### src/rtl/unified_mem_arbiter.sv
// Arbiter for the shared RV32 instruction/data memory: one command at a time, data-first with fetch anti-starvation.
// Optional build macro ARB_PERF_CNT_EN adds the perf_if_stall / perf_d_grants counters.
module unified_mem_arbiter #(
  parameter int ADDR_W     = 6,
  parameter int MEM_LAT    = 1,
  parameter int STARVE_MAX = 4
) (
  input  logic              clk,
  input  logic              rst_n,
  input  logic              if_req,
  input  logic [31:0]       if_addr,
  output logic              if_gnt,
  output logic              if_rvalid,
  output logic [31:0]       if_rdata,
  input  logic              d_req,
  input  logic              d_we,
  input  logic [31:0]       d_addr,
  input  logic [3:0]        d_be,
  input  logic [31:0]       d_wdata,
  output logic              d_gnt,
  output logic              d_rvalid,
  output logic [31:0]       d_rdata,
  output logic              stall_if,
  output logic              mem_en,
  output logic              mem_we,
  output logic [3:0]        mem_be,
  output logic [ADDR_W-1:0] mem_addr,
  output logic [31:0]       mem_wdata,
`ifdef ARB_PERF_CNT_EN
  input  logic [31:0]       mem_rdata,
  output logic [31:0]       perf_if_stall,
  output logic [31:0]       perf_d_grants
`else
  input  logic [31:0]       mem_rdata
`endif
);

  typedef enum logic {IDLE = 1'b0, BUSY = 1'b1} state_t;

  localparam logic [1:0] LAST_CNT = 2'(MEM_LAT - 1);
  localparam logic [3:0] STARVE_LIM = 4'(STARVE_MAX);

  state_t     state_r, state_s;
  logic [1:0] cnt_r, cnt_s;
  logic [3:0] starve_r, starve_s;
  logic       owner_d_r, owner_d_s;
  logic       owner_we_r, owner_we_s;
  logic       resp_s, issue_ok_s, pick_d_s, pick_i_s, resp_out_s;
  logic       unused_s;

  // Byte offset and high address bits never reach the word-addressed memory.
  assign unused_s = ^{if_addr[31:ADDR_W+2], if_addr[1:0], d_addr[31:ADDR_W+2], d_addr[1:0]};

  // Arbitration, command drive, response routing and next-state logic.
  always_comb begin
    state_s    = state_r;
    cnt_s      = cnt_r;
    starve_s   = starve_r;
    owner_d_s  = owner_d_r;
    owner_we_s = owner_we_r;

    resp_s     = (state_r == BUSY) && (cnt_r == LAST_CNT);
    issue_ok_s = rst_n && ((state_r == IDLE) || resp_s);
    pick_d_s   = issue_ok_s && d_req && !(if_req && (starve_r == STARVE_LIM));
    pick_i_s   = issue_ok_s && if_req && !pick_d_s;
    resp_out_s = rst_n && resp_s;

    if_gnt    = pick_i_s;
    d_gnt     = pick_d_s;
    stall_if  = rst_n && if_req && !pick_i_s;
    mem_en    = pick_i_s || pick_d_s;
    mem_we    = pick_d_s && d_we;
    mem_wdata = pick_d_s ? d_wdata : 32'h0;
    if (pick_d_s) begin
      mem_be   = d_we ? d_be : 4'hF;
      mem_addr = d_addr[ADDR_W+1:2];
    end else if (pick_i_s) begin
      mem_be   = 4'hF;
      mem_addr = if_addr[ADDR_W+1:2];
    end else begin
      mem_be   = 4'h0;
      mem_addr = {ADDR_W{1'b0}};
    end

    if_rvalid = resp_out_s && !owner_d_r;
    d_rvalid  = resp_out_s && owner_d_r;
    if_rdata  = if_rvalid ? mem_rdata : 32'h0;
    d_rdata   = (d_rvalid && !owner_we_r) ? mem_rdata : 32'h0;

    if (mem_en) begin
      state_s    = BUSY;
      cnt_s      = 2'd0;
      owner_d_s  = pick_d_s;
      owner_we_s = pick_d_s && d_we;
    end else if (resp_s) begin
      state_s = IDLE;
      cnt_s   = 2'd0;
    end else if (state_r == BUSY) begin
      cnt_s = cnt_r + 2'd1;
    end else begin
      cnt_s = 2'd0;
    end

    // Streak of data grants that fetch has sat through; saturates at the limit.
    if (!if_req || pick_i_s) begin
      starve_s = 4'd0;
    end else if (pick_d_s && (starve_r < STARVE_LIM)) begin
      starve_s = starve_r + 4'd1;
    end else begin
      starve_s = starve_r;
    end
  end

  // State, latency, starvation and owner registers.
  always_ff @(posedge clk) begin
    if (!rst_n) begin
      state_r    <= IDLE;
      cnt_r      <= 2'd0;
      starve_r   <= 4'd0;
      owner_d_r  <= 1'b0;
      owner_we_r <= 1'b0;
    end else begin
      state_r    <= state_s;
      cnt_r      <= cnt_s;
      starve_r   <= starve_s;
      owner_d_r  <= owner_d_s;
      owner_we_r <= owner_we_s;
    end
  end

`ifdef ARB_PERF_CNT_EN
  logic [31:0] perf_stall_r, perf_dgnt_r;

  // Free-running wrap-around event counters.
  always_ff @(posedge clk) begin
    if (!rst_n) begin
      perf_stall_r <= 32'h0;
      perf_dgnt_r  <= 32'h0;
    end else begin
      perf_stall_r <= perf_stall_r + {31'h0, stall_if};
      perf_dgnt_r  <= perf_dgnt_r + {31'h0, d_gnt};
    end
  end

  assign perf_if_stall = rst_n ? perf_stall_r : 32'h0;
  assign perf_d_grants = rst_n ? perf_dgnt_r : 32'h0;
`endif

endmodule

### config.mk
export PLATFORM = asap7
export DESIGN_NAME = unified_mem_arbiter
export DESIGN_NICKNAME = d
export VERILOG_FILES = /design/src/rtl/unified_mem_arbiter.sv
export SDC_FILE = /design/constraint.sdc
export NUM_CORES = 1
export LEC_CHECK = 0
export ABC_AREA = 1
export BUFFER_PORTS_ARGS = -buffer_cell BUFx2_ASAP7_75t_R
export CORE_MARGIN = 1
export CORE_UTILIZATION = 30
export CORNER = BC
export CTS_CLUSTER_SIZE = 28
export DETAILED_ROUTE_END_ITERATION = 10
export PLACE_DENSITY = 0.82
export SYNTH_ARGS = -nofsm -noshare
export SYNTH_HDL_FRONTEND = slang
export SYNTH_SLANG_ARGS = --single-unit
### constraint.sdc
# times in ps, capacitances in fF
create_clock -name clk -period 430 [get_ports clk]
set_input_delay 21.5 -clock clk [delete_from_list [all_inputs] [get_ports clk]]
set_output_delay 21.5 -clock clk [all_outputs]
set_load 1 [all_outputs]
==> metrics, run 1 <==
status=finished clean; Placement Rows=29; Core ar.=62.2 sq um; synth top area cells=AND2x2 (30%), AND3x1 (15%), DFFHQNx1 (14%), NOR2x1 (5.0%), INVx1 (4.1%); Buffers on Ports=197; Placed Cells=435; Clock Latency Late Sink=29 ps; antenna viol nets, final=0; final setup TNS=0 ps; Mapped Avg Cell Area=0.0991 sq um; Core Util, Final=55.1%; post-synth top area share=29.6%; switching power=0.0385 mW; xor and xnor fraction of the mapped netlist area=0.834%; router iterations before antenna repair=2; CTS Root Cell=BUFx2; GRT Max-Usage Layer=M2; largest net degree at the start of global routing=38; vias=2368; Max Cap Viol=0; Synth top cells by count=AND2x2 (65), AND3x1 (33), INVx1 (18); synthesis-stage register bit count=9; max-slew violations=0; ys async rst share=0%; buffer and inverter count on the worst path=2; post-synthesis adder-cell area fraction=0%; logic gate share of total power=50.7%; Cells after Synth=194; GRT Resource Usage Total=8.44%; Congestion Overflow GR=0; H-tree levels=1; number of setup buffers added after CTS=0; Die Y=10.0 um; first-pass GRT wire length=1100 um; Lkg Pwr=23.4 nW; global-route M2 utilization=17.5%; Synth Flop Type=DFFHQNx1; crit-path max FO=37; number of global-route vias before repair=2352; worst vdd ir=0.00104 V; vias per cell=5.39; Die Width=10.0 um; M3 Track Usage GR=13.4%; largest family of logic cells by synthesized area=simple AND/OR/NAND/NOR gates; Initial Utilization=30.9%; CTS tree=built; clk sink count=9; slowest stage delay, CP=46 ps; CTS Buf Count=3; # resized after CTS=0; IO Pins=250; placer congestion estimate=0.546; Syn. warnings=1; Routed wire per std cell=1.68 um; Critical Path Start Type=flop; final setup vio count=0; Rel. slew slack=51.7%; RSZ-0062 raised after global routing=false; Remaining DRCs=0; ANT cells=0; Clk network pwr share=20.2%; Worst EP required=409 ps; Post-Syn Nets=331; Die Area=100 sq um; Hold-fix buffers, CTS=0; synth unique cells=24; CP arrival=236 ps; area fraction in compound gates after synthesis=13.0%; Layout Nets=519; clk buf depth=2; final hold vios=0; CP max stage cell=DFFHQNx1; Seq/Total Area, Yosys=13.6%; Tcrit/Tclk final=59.8%; largest delay contributor family on the critical path=simple AND/OR/NAND/NOR gates; worst hold slack=14.2 ps; share of post-route cells with drive strength above 1=73.5%; Flop pwr share=29.1%; critical path class=flop to primary output; Sw Share=32.4%; mapped cell area=19.2 sq um; CP Capture Type=primary output; worst slew pin tran=154 ps; simple-gate share of the synthesized area=60.6%; Synth-to-Final Area Change=78.0%; Int Power=0.0802 mW; post-DP HPWL=642 um; Max Clock Freq=3.89 GHz; Finished Layout Cells=439; Final min period=257 ps; pwr dens=3470 mW/mm^2; most frequent cell after synthesis=AND2x2; Yosys top cell by area=AND2x2; Clock Pin Slew Worst Setup and Hold Paths=14 ps; Clock Skews=1.83 ps; Cell Chain, Critical Path=NAND2x1 > INVx1 > OAI21x1 > NOR2x2 > NAND2x2 > OA21x2 > BUFx2; GR Util M4=7.76%; initial drt markers=87; final WL=739 um; Hold Crit Class=input port to flop
==> cell usage in the layout (no fill, tap or decap) <==
| cell type | synthesis | routed |
|---|---|---|
| NAND2x1 | 6 | 6 |
| NAND3x1 | 4 | 4 |
| AO21x1 | 6 | 6 |
| NAND2x2 | 3 | 3 |
| AND2x2 | 65 | 65 |
| OAI21x1 | 5 | 5 |
| BUFx2 | 6 | 201 |
| NOR3x1 | 1 | 1 |
| DFFHQNx1 | 9 | 9 |
| INVx2 | 3 | 3 |
| AOI211x1 | 1 | 1 |
| AND3x1 | 33 | 33 |
| OA211x2 | 1 | 1 |
| OA21x2 | 5 | 5 |
| AND4x1 | 1 | 1 |
| NOR2x2 | 1 | 1 |
| INVx1 | 18 | 18 |
| OR4x1 | 1 | 1 |
| AOI21x1 | 5 | 5 |
| XOR2x2 | 1 | 1 |
| NOR2x1 | 11 | 11 |
==> sequential cells by signal, summed over array words and instances (netlist names) <==
signal	flops
cnt_r	2
owner_d_r	1
starve_r	4
state_r	1
owner_we_r	1
==> metal layers <==
layer	routed length [um]	vias to the layer above
M1	-	987
M3	262	247
M2	264	1067
M5	53	0
M7	0	-
M4	158	67
M6	0	0
==> kinds of logic (layout without fill, tap and decap cells) <==
family,after synthesis,count (layout)
xor gates and xnor gates,1,1
buffers and inverters,35,222
AOI/OAI and AO/OA,23,23
DFF,9,9
and+or+nand+nor,126,126
==> cell type report <==
cell class              count  area [sq um]
fillers                   370          27.9
repair buffers            197          14.4
multi-input cells         150          14.3
flip-flops and latches      9          2.62
well taps                  58          1.69
inverters                  21         0.962
clock buffers               4         0.292
==> power by group through the flow <==
stage / logic [mW] / clock network [mW] / registers, mW
final: 0.0602 / 0.0240 / 0.0345
after global routing: 0.0629 / 0.0253 / 0.0346
after CTS: 0.0607 / 0.0243 / 0.0345
after detailed placement: 0.0605 / 0 / 0.0355
after global placement: 0.0600 / 0 / 0.0355
after floorplan: 0.0288 / 0 / 0.0342
==> worst paths after layout <==
path / start / end / slack [ps] / depth (start not counted)
worst max-delay path: cnt_r[0]$_SDFF_PP0_ / mem_be[0] / 173 / 7
worst min-delay path: rst_n / state_r$_SDFFE_PN0P_ / 14 / 2
worst max register to register: state_r$_SDFFE_PN0P_ / state_r$_SDFFE_PN0P_ / 245 / 5
worst min register to register: owner_d_r$_SDFFE_PN0P_ / owner_d_r$_SDFFE_PN0P_ / 43 / 1
==> metrics by stage <==
| step | area (sq um) | worst slack, ps | power (mW) |
|---|---|---|---|
| 6_report | 34.2 | 173 | 0.119 |
| 5_1_grt | 34.2 | 163 | 0.123 |
| 4_1_cts | 34.2 | 170 | 0.120 |
| 3_5_place_dp | 33.9 | 205 | 0.0961 |
| 3_3_place_gp | 33.9 | 207 | 0.0955 |
| 2_1_floorplan | 19.2 | 261 | 0.0629 |
Power figures use the tool's default switching activity.
==> run 2, diff against run 1 <==
Settings changed: ABC_AREA 1 to 0, CORE_UTILIZATION 30 to 27, PLACE_DENSITY 0.82 to 0.79.
Clock period 430 ps to 210 ps, I/O delays scaled along.
==> run 2 against run 1 <==
- global-route usage fell by 0.29 points
- worst setup slack got worse by 170 ps
- sequential power rose by 95%
- register-to-register slack got worse by 190 ps
- critical path type unchanged
==> metrics, run 2 <==
status=finished clean (unchanged); slowest stage delay, CP=45 ps (was 46 ps); antenna viol nets, final=0 (unchanged); final hold vios=0 (unchanged); CTS Root Cell=BUFx2 (unchanged); clk sink count=9 (unchanged); Hold Crit Class=input port to flop (unchanged); vias=2496 (was 2368); Worst EP required=200 ps (was 409 ps); Finished Layout Cells=438 (was 439); placer congestion estimate=0.562 (was 0.546); most frequent cell after synthesis=AND2x2 (unchanged); final setup TNS=0 ps (unchanged); Placed Area=34.0 sq um (was 33.9 sq um); CTS tree=built (unchanged); Remaining DRCs=0 (unchanged); Syn. warnings=1 (unchanged); Tcrit/Tclk final=97.6%; max-slew violations=0 (unchanged); worst slew pin tran=67.7 ps (was 154 ps); synthesis-stage register bit count=9 (unchanged); Critical Path Start Type=flop (unchanged); Synth top cells by count=AND2x2 (69), AND3x1 (34), INVx1 (10) (was AND2x2 (65), AND3x1 (33), INVx1 (18)); most frequent cells in the layout=BUFx2 (201), AND2x2 (69), AND3x1 (34), INVx1 (10) (was BUFx2 (201), AND2x2 (65), AND3x1 (33), INVx1 (18), NOR2x1 (11)); RR Startpoint=starve_r[2]$_SDFFE_PP0P_ (was state_r$_SDFFE_PN0P_); Rel. slew slack=78.8% (was 51.7%); Hold-fix buffers, CTS=0 (unchanged); Max Cap Viol=0 (unchanged); R2R cell count=5 (unchanged); hold path depth=2 (unchanged); Routed M3 length=322 um (was 262 um); largest net degree at the start of global routing=34 (was 38); Most flops, register=starve_r (unchanged); min-delay src=rst_n (unchanged); CP Capture Type=primary output (unchanged); Core ar.=66.9 sq um (was 62.2 sq um); largest registers=starve_r (4), cnt_r (2) (unchanged); M4 wire len=101 um (was 158 um); synth unique cells=25 (was 24); worst vdd ir=0.00188 V (was 0.00104 V); vias per cell=5.70 (was 5.39); first-pass GRT wire length=1170 um (was 1100 um); reg2reg end=state_r$_SDFFE_PN0P_ (unchanged); Clock Skews=1.38 ps (was 1.83 ps); mapped cell area=18.6 sq um (was 19.2 sq um); Congestion Overflow GR=0 (unchanged); pwr dens=6960 mW/mm^2 (was 3470 mW/mm^2); critical path class=flop to primary output (unchanged); CTS Buf Count=3 (unchanged); ys async rst share=0% (unchanged); GRT Resource Usage Total=8.16% (was 8.44%); Buffers on Ports=197 (unchanged); IO Pins=250 (unchanged); share of post-route cells with drive strength above 1=82.5% (was 73.5%); Yosys top cell by area=AND2x2 (unchanged); Seq/Total Area, Yosys=14.1% (was 13.6%); hold-critical path endpoint=cnt_r[1]$_SDFF_PP0_ (was state_r$_SDFFE_PN0P_); finished layout cell area=34.9 sq um (was 34.2 sq um); Post-Syn Nets=316 (was 331); Layout Nets=516 (was 519); ANT cells=0 (unchanged); CP max stage cell=AND5x2 (was DFFHQNx1); Synth-to-Final Area Change=87.6% (was 78.0%); M2 WL=263 um (was 264 um); synth top area cells=AND2x2 (32%), AND3x1 (16%), DFFHQNx1 (14%), OA21x2 (4.4%), BUFx6f (3.9%) (was AND2x2 (30%), AND3x1 (15%), DFFHQNx1 (14%), NOR2x1 (5.0%), INVx1 (4.1%)); crit-path max FO=13 (was 37); Cell Chain, Critical Path=BUFx3 > AND5x2 > BUFx6f > AND3x1 > BUFx2 (was NAND2x1 > INVx1 > OAI21x1 > NOR2x2 > NAND2x2 > OA21x2 > BUFx2); Final min period=205 ps; number of global-route vias before repair=2383 (was 2352); router iterations before antenna repair=4 (was 2); reg-to-reg slack, setup=58 ps (was 245 ps); initial drt markers=72 (was 87); Die Width=10.3 um (was 10.0 um); Clock Pin Slew Worst Setup and Hold Paths=13 ps (was 14 ps); Clock Latency Late Sink=28 ps (was 29 ps); Placed Cells=429 (was 435); Placement Rows=30 (was 29); Die Y=10.3 um (was 10.0 um); Synth Flop Type=DFFHQNx1 (unchanged); RSZ-0062 raised after global routing=false (unchanged); Lkg Pwr=25.4 nW (was 23.4 nW); clk buf depth=2 (unchanged); Routed wire per std cell=1.73 um (was 1.68 um); final setup vio count=0 (unchanged); H-tree levels=1 (unchanged); Cells after Synth=179 (was 194); CP arrival=195 ps (was 236 ps); post-DP HPWL=653 um (was 642 um); most common cell after layout, fill and taps aside=BUFx2 (unchanged); total power=0.243 mW (was 0.119 mW); max reg flops=4 (unchanged); Mapped Avg Cell Area=0.104 sq um (was 0.0991 sq um); post-synth top area share=32.4% (was 29.6%); Max Clock Freq=4.88 GHz; final WL=756 um (was 739 um); Initial Utilization=27.8% (was 30.9%); Die Area=106 sq um (was 100 sq um)
## run 2: cell count changes in the layout (fill, tap and decap cells not counted), moves of 5 or more
cell,previous run,this run
AO21x1,6,1
AO21x2,0,6
BUFx3,0,7
INVx1,18,10
NOR2x1,11,1
OA211x2,1,6
## run 2: kinds of logic after synthesis
group	share of synthesized area, %
simple gates	59.2
buf+inv	9.95
flops	14.1
compound gates	15.0
xor+xnor	1.72
## run 2: worst max-delay path: cells and delay by family (launching register included)
kind                   cells  cell delay, ps
DFF                        1              42
and+or+nand+nor            2              64
buffers and inverters      3              55
## run 2: how the worst max path moves through the flow
stage | startpoint | end | slack, ps | cells past startpoint
2_1_floorplan | cnt_r[1]$_SDFF_PP0_ | mem_addr[0] | 48 | 5
3_3_place_gp | cnt_r[0]$_SDFF_PP0_ | mem_wdata[4] | 21 | 6
3_5_place_dp | cnt_r[0]$_SDFF_PP0_ | mem_wdata[12] | 19 | 6
4_1_cts | starve_r[3]$_SDFFE_PP0P_ | mem_wdata[12] | 3 | 5
5_1_grt | cnt_r[0]$_SDFF_PP0_ | d_rdata[20] | 0.03 | 5
6_report | cnt_r[0]$_SDFF_PP0_ | d_rdata[20] | 5 | 5
## run 2: metal layers
layer / GRT usage [%] / part of all wire, % / vias to the layer above
M1: - / - / 993
M4: 4.64 / 13 / 98
M5: 4.09 / 9.0 / 0
M3: 14.8 / 43 / 223
M6: 0 / 0 / 0
M7: 0 / 0 / -
M2: 16.6 / 35 / 1182
## run 2: what timing repair did
item / in CTS / in global routing
setup endpoints to repair: 39 / 58
pin swaps: 0 / 3
setup buffers: 1 / 4
resized for setup: 2 / 2
## run 2: power breakdown
group	internal [mW]	switching, mW	total [mW]
Combinational	0.0770	0.0513	0.128
Sequential	0.0663	0.000996	0.0673
Clock	0.0252	0.0224	0.0475
## run 2: final cells by class
| cell class | count | area (sq um) |
|---|---|---|
| fill | 366 | 32.0 |
| inverter | 10 | 0.437 |
| timing repair buffer | 209 | 15.7 |
| tap | 60 | 1.75 |
| sequential | 9 | 2.64 |
| multi-input combinational | 146 | 14.1 |
| clock buffer | 4 | 0.292 |
## run 2: through the flow
step           hold slack, ps  setup WS, ps  util (%)
3_3_place_gp             35.1          20.6      50.9
6_report                 4.58          4.95      52.2
5_1_grt                  4.67        0.0278      52.2
2_1_floorplan            23.6          47.9         -
3_5_place_dp             35.8          18.9      50.9
4_1_cts                  4.50          3.24      51.5
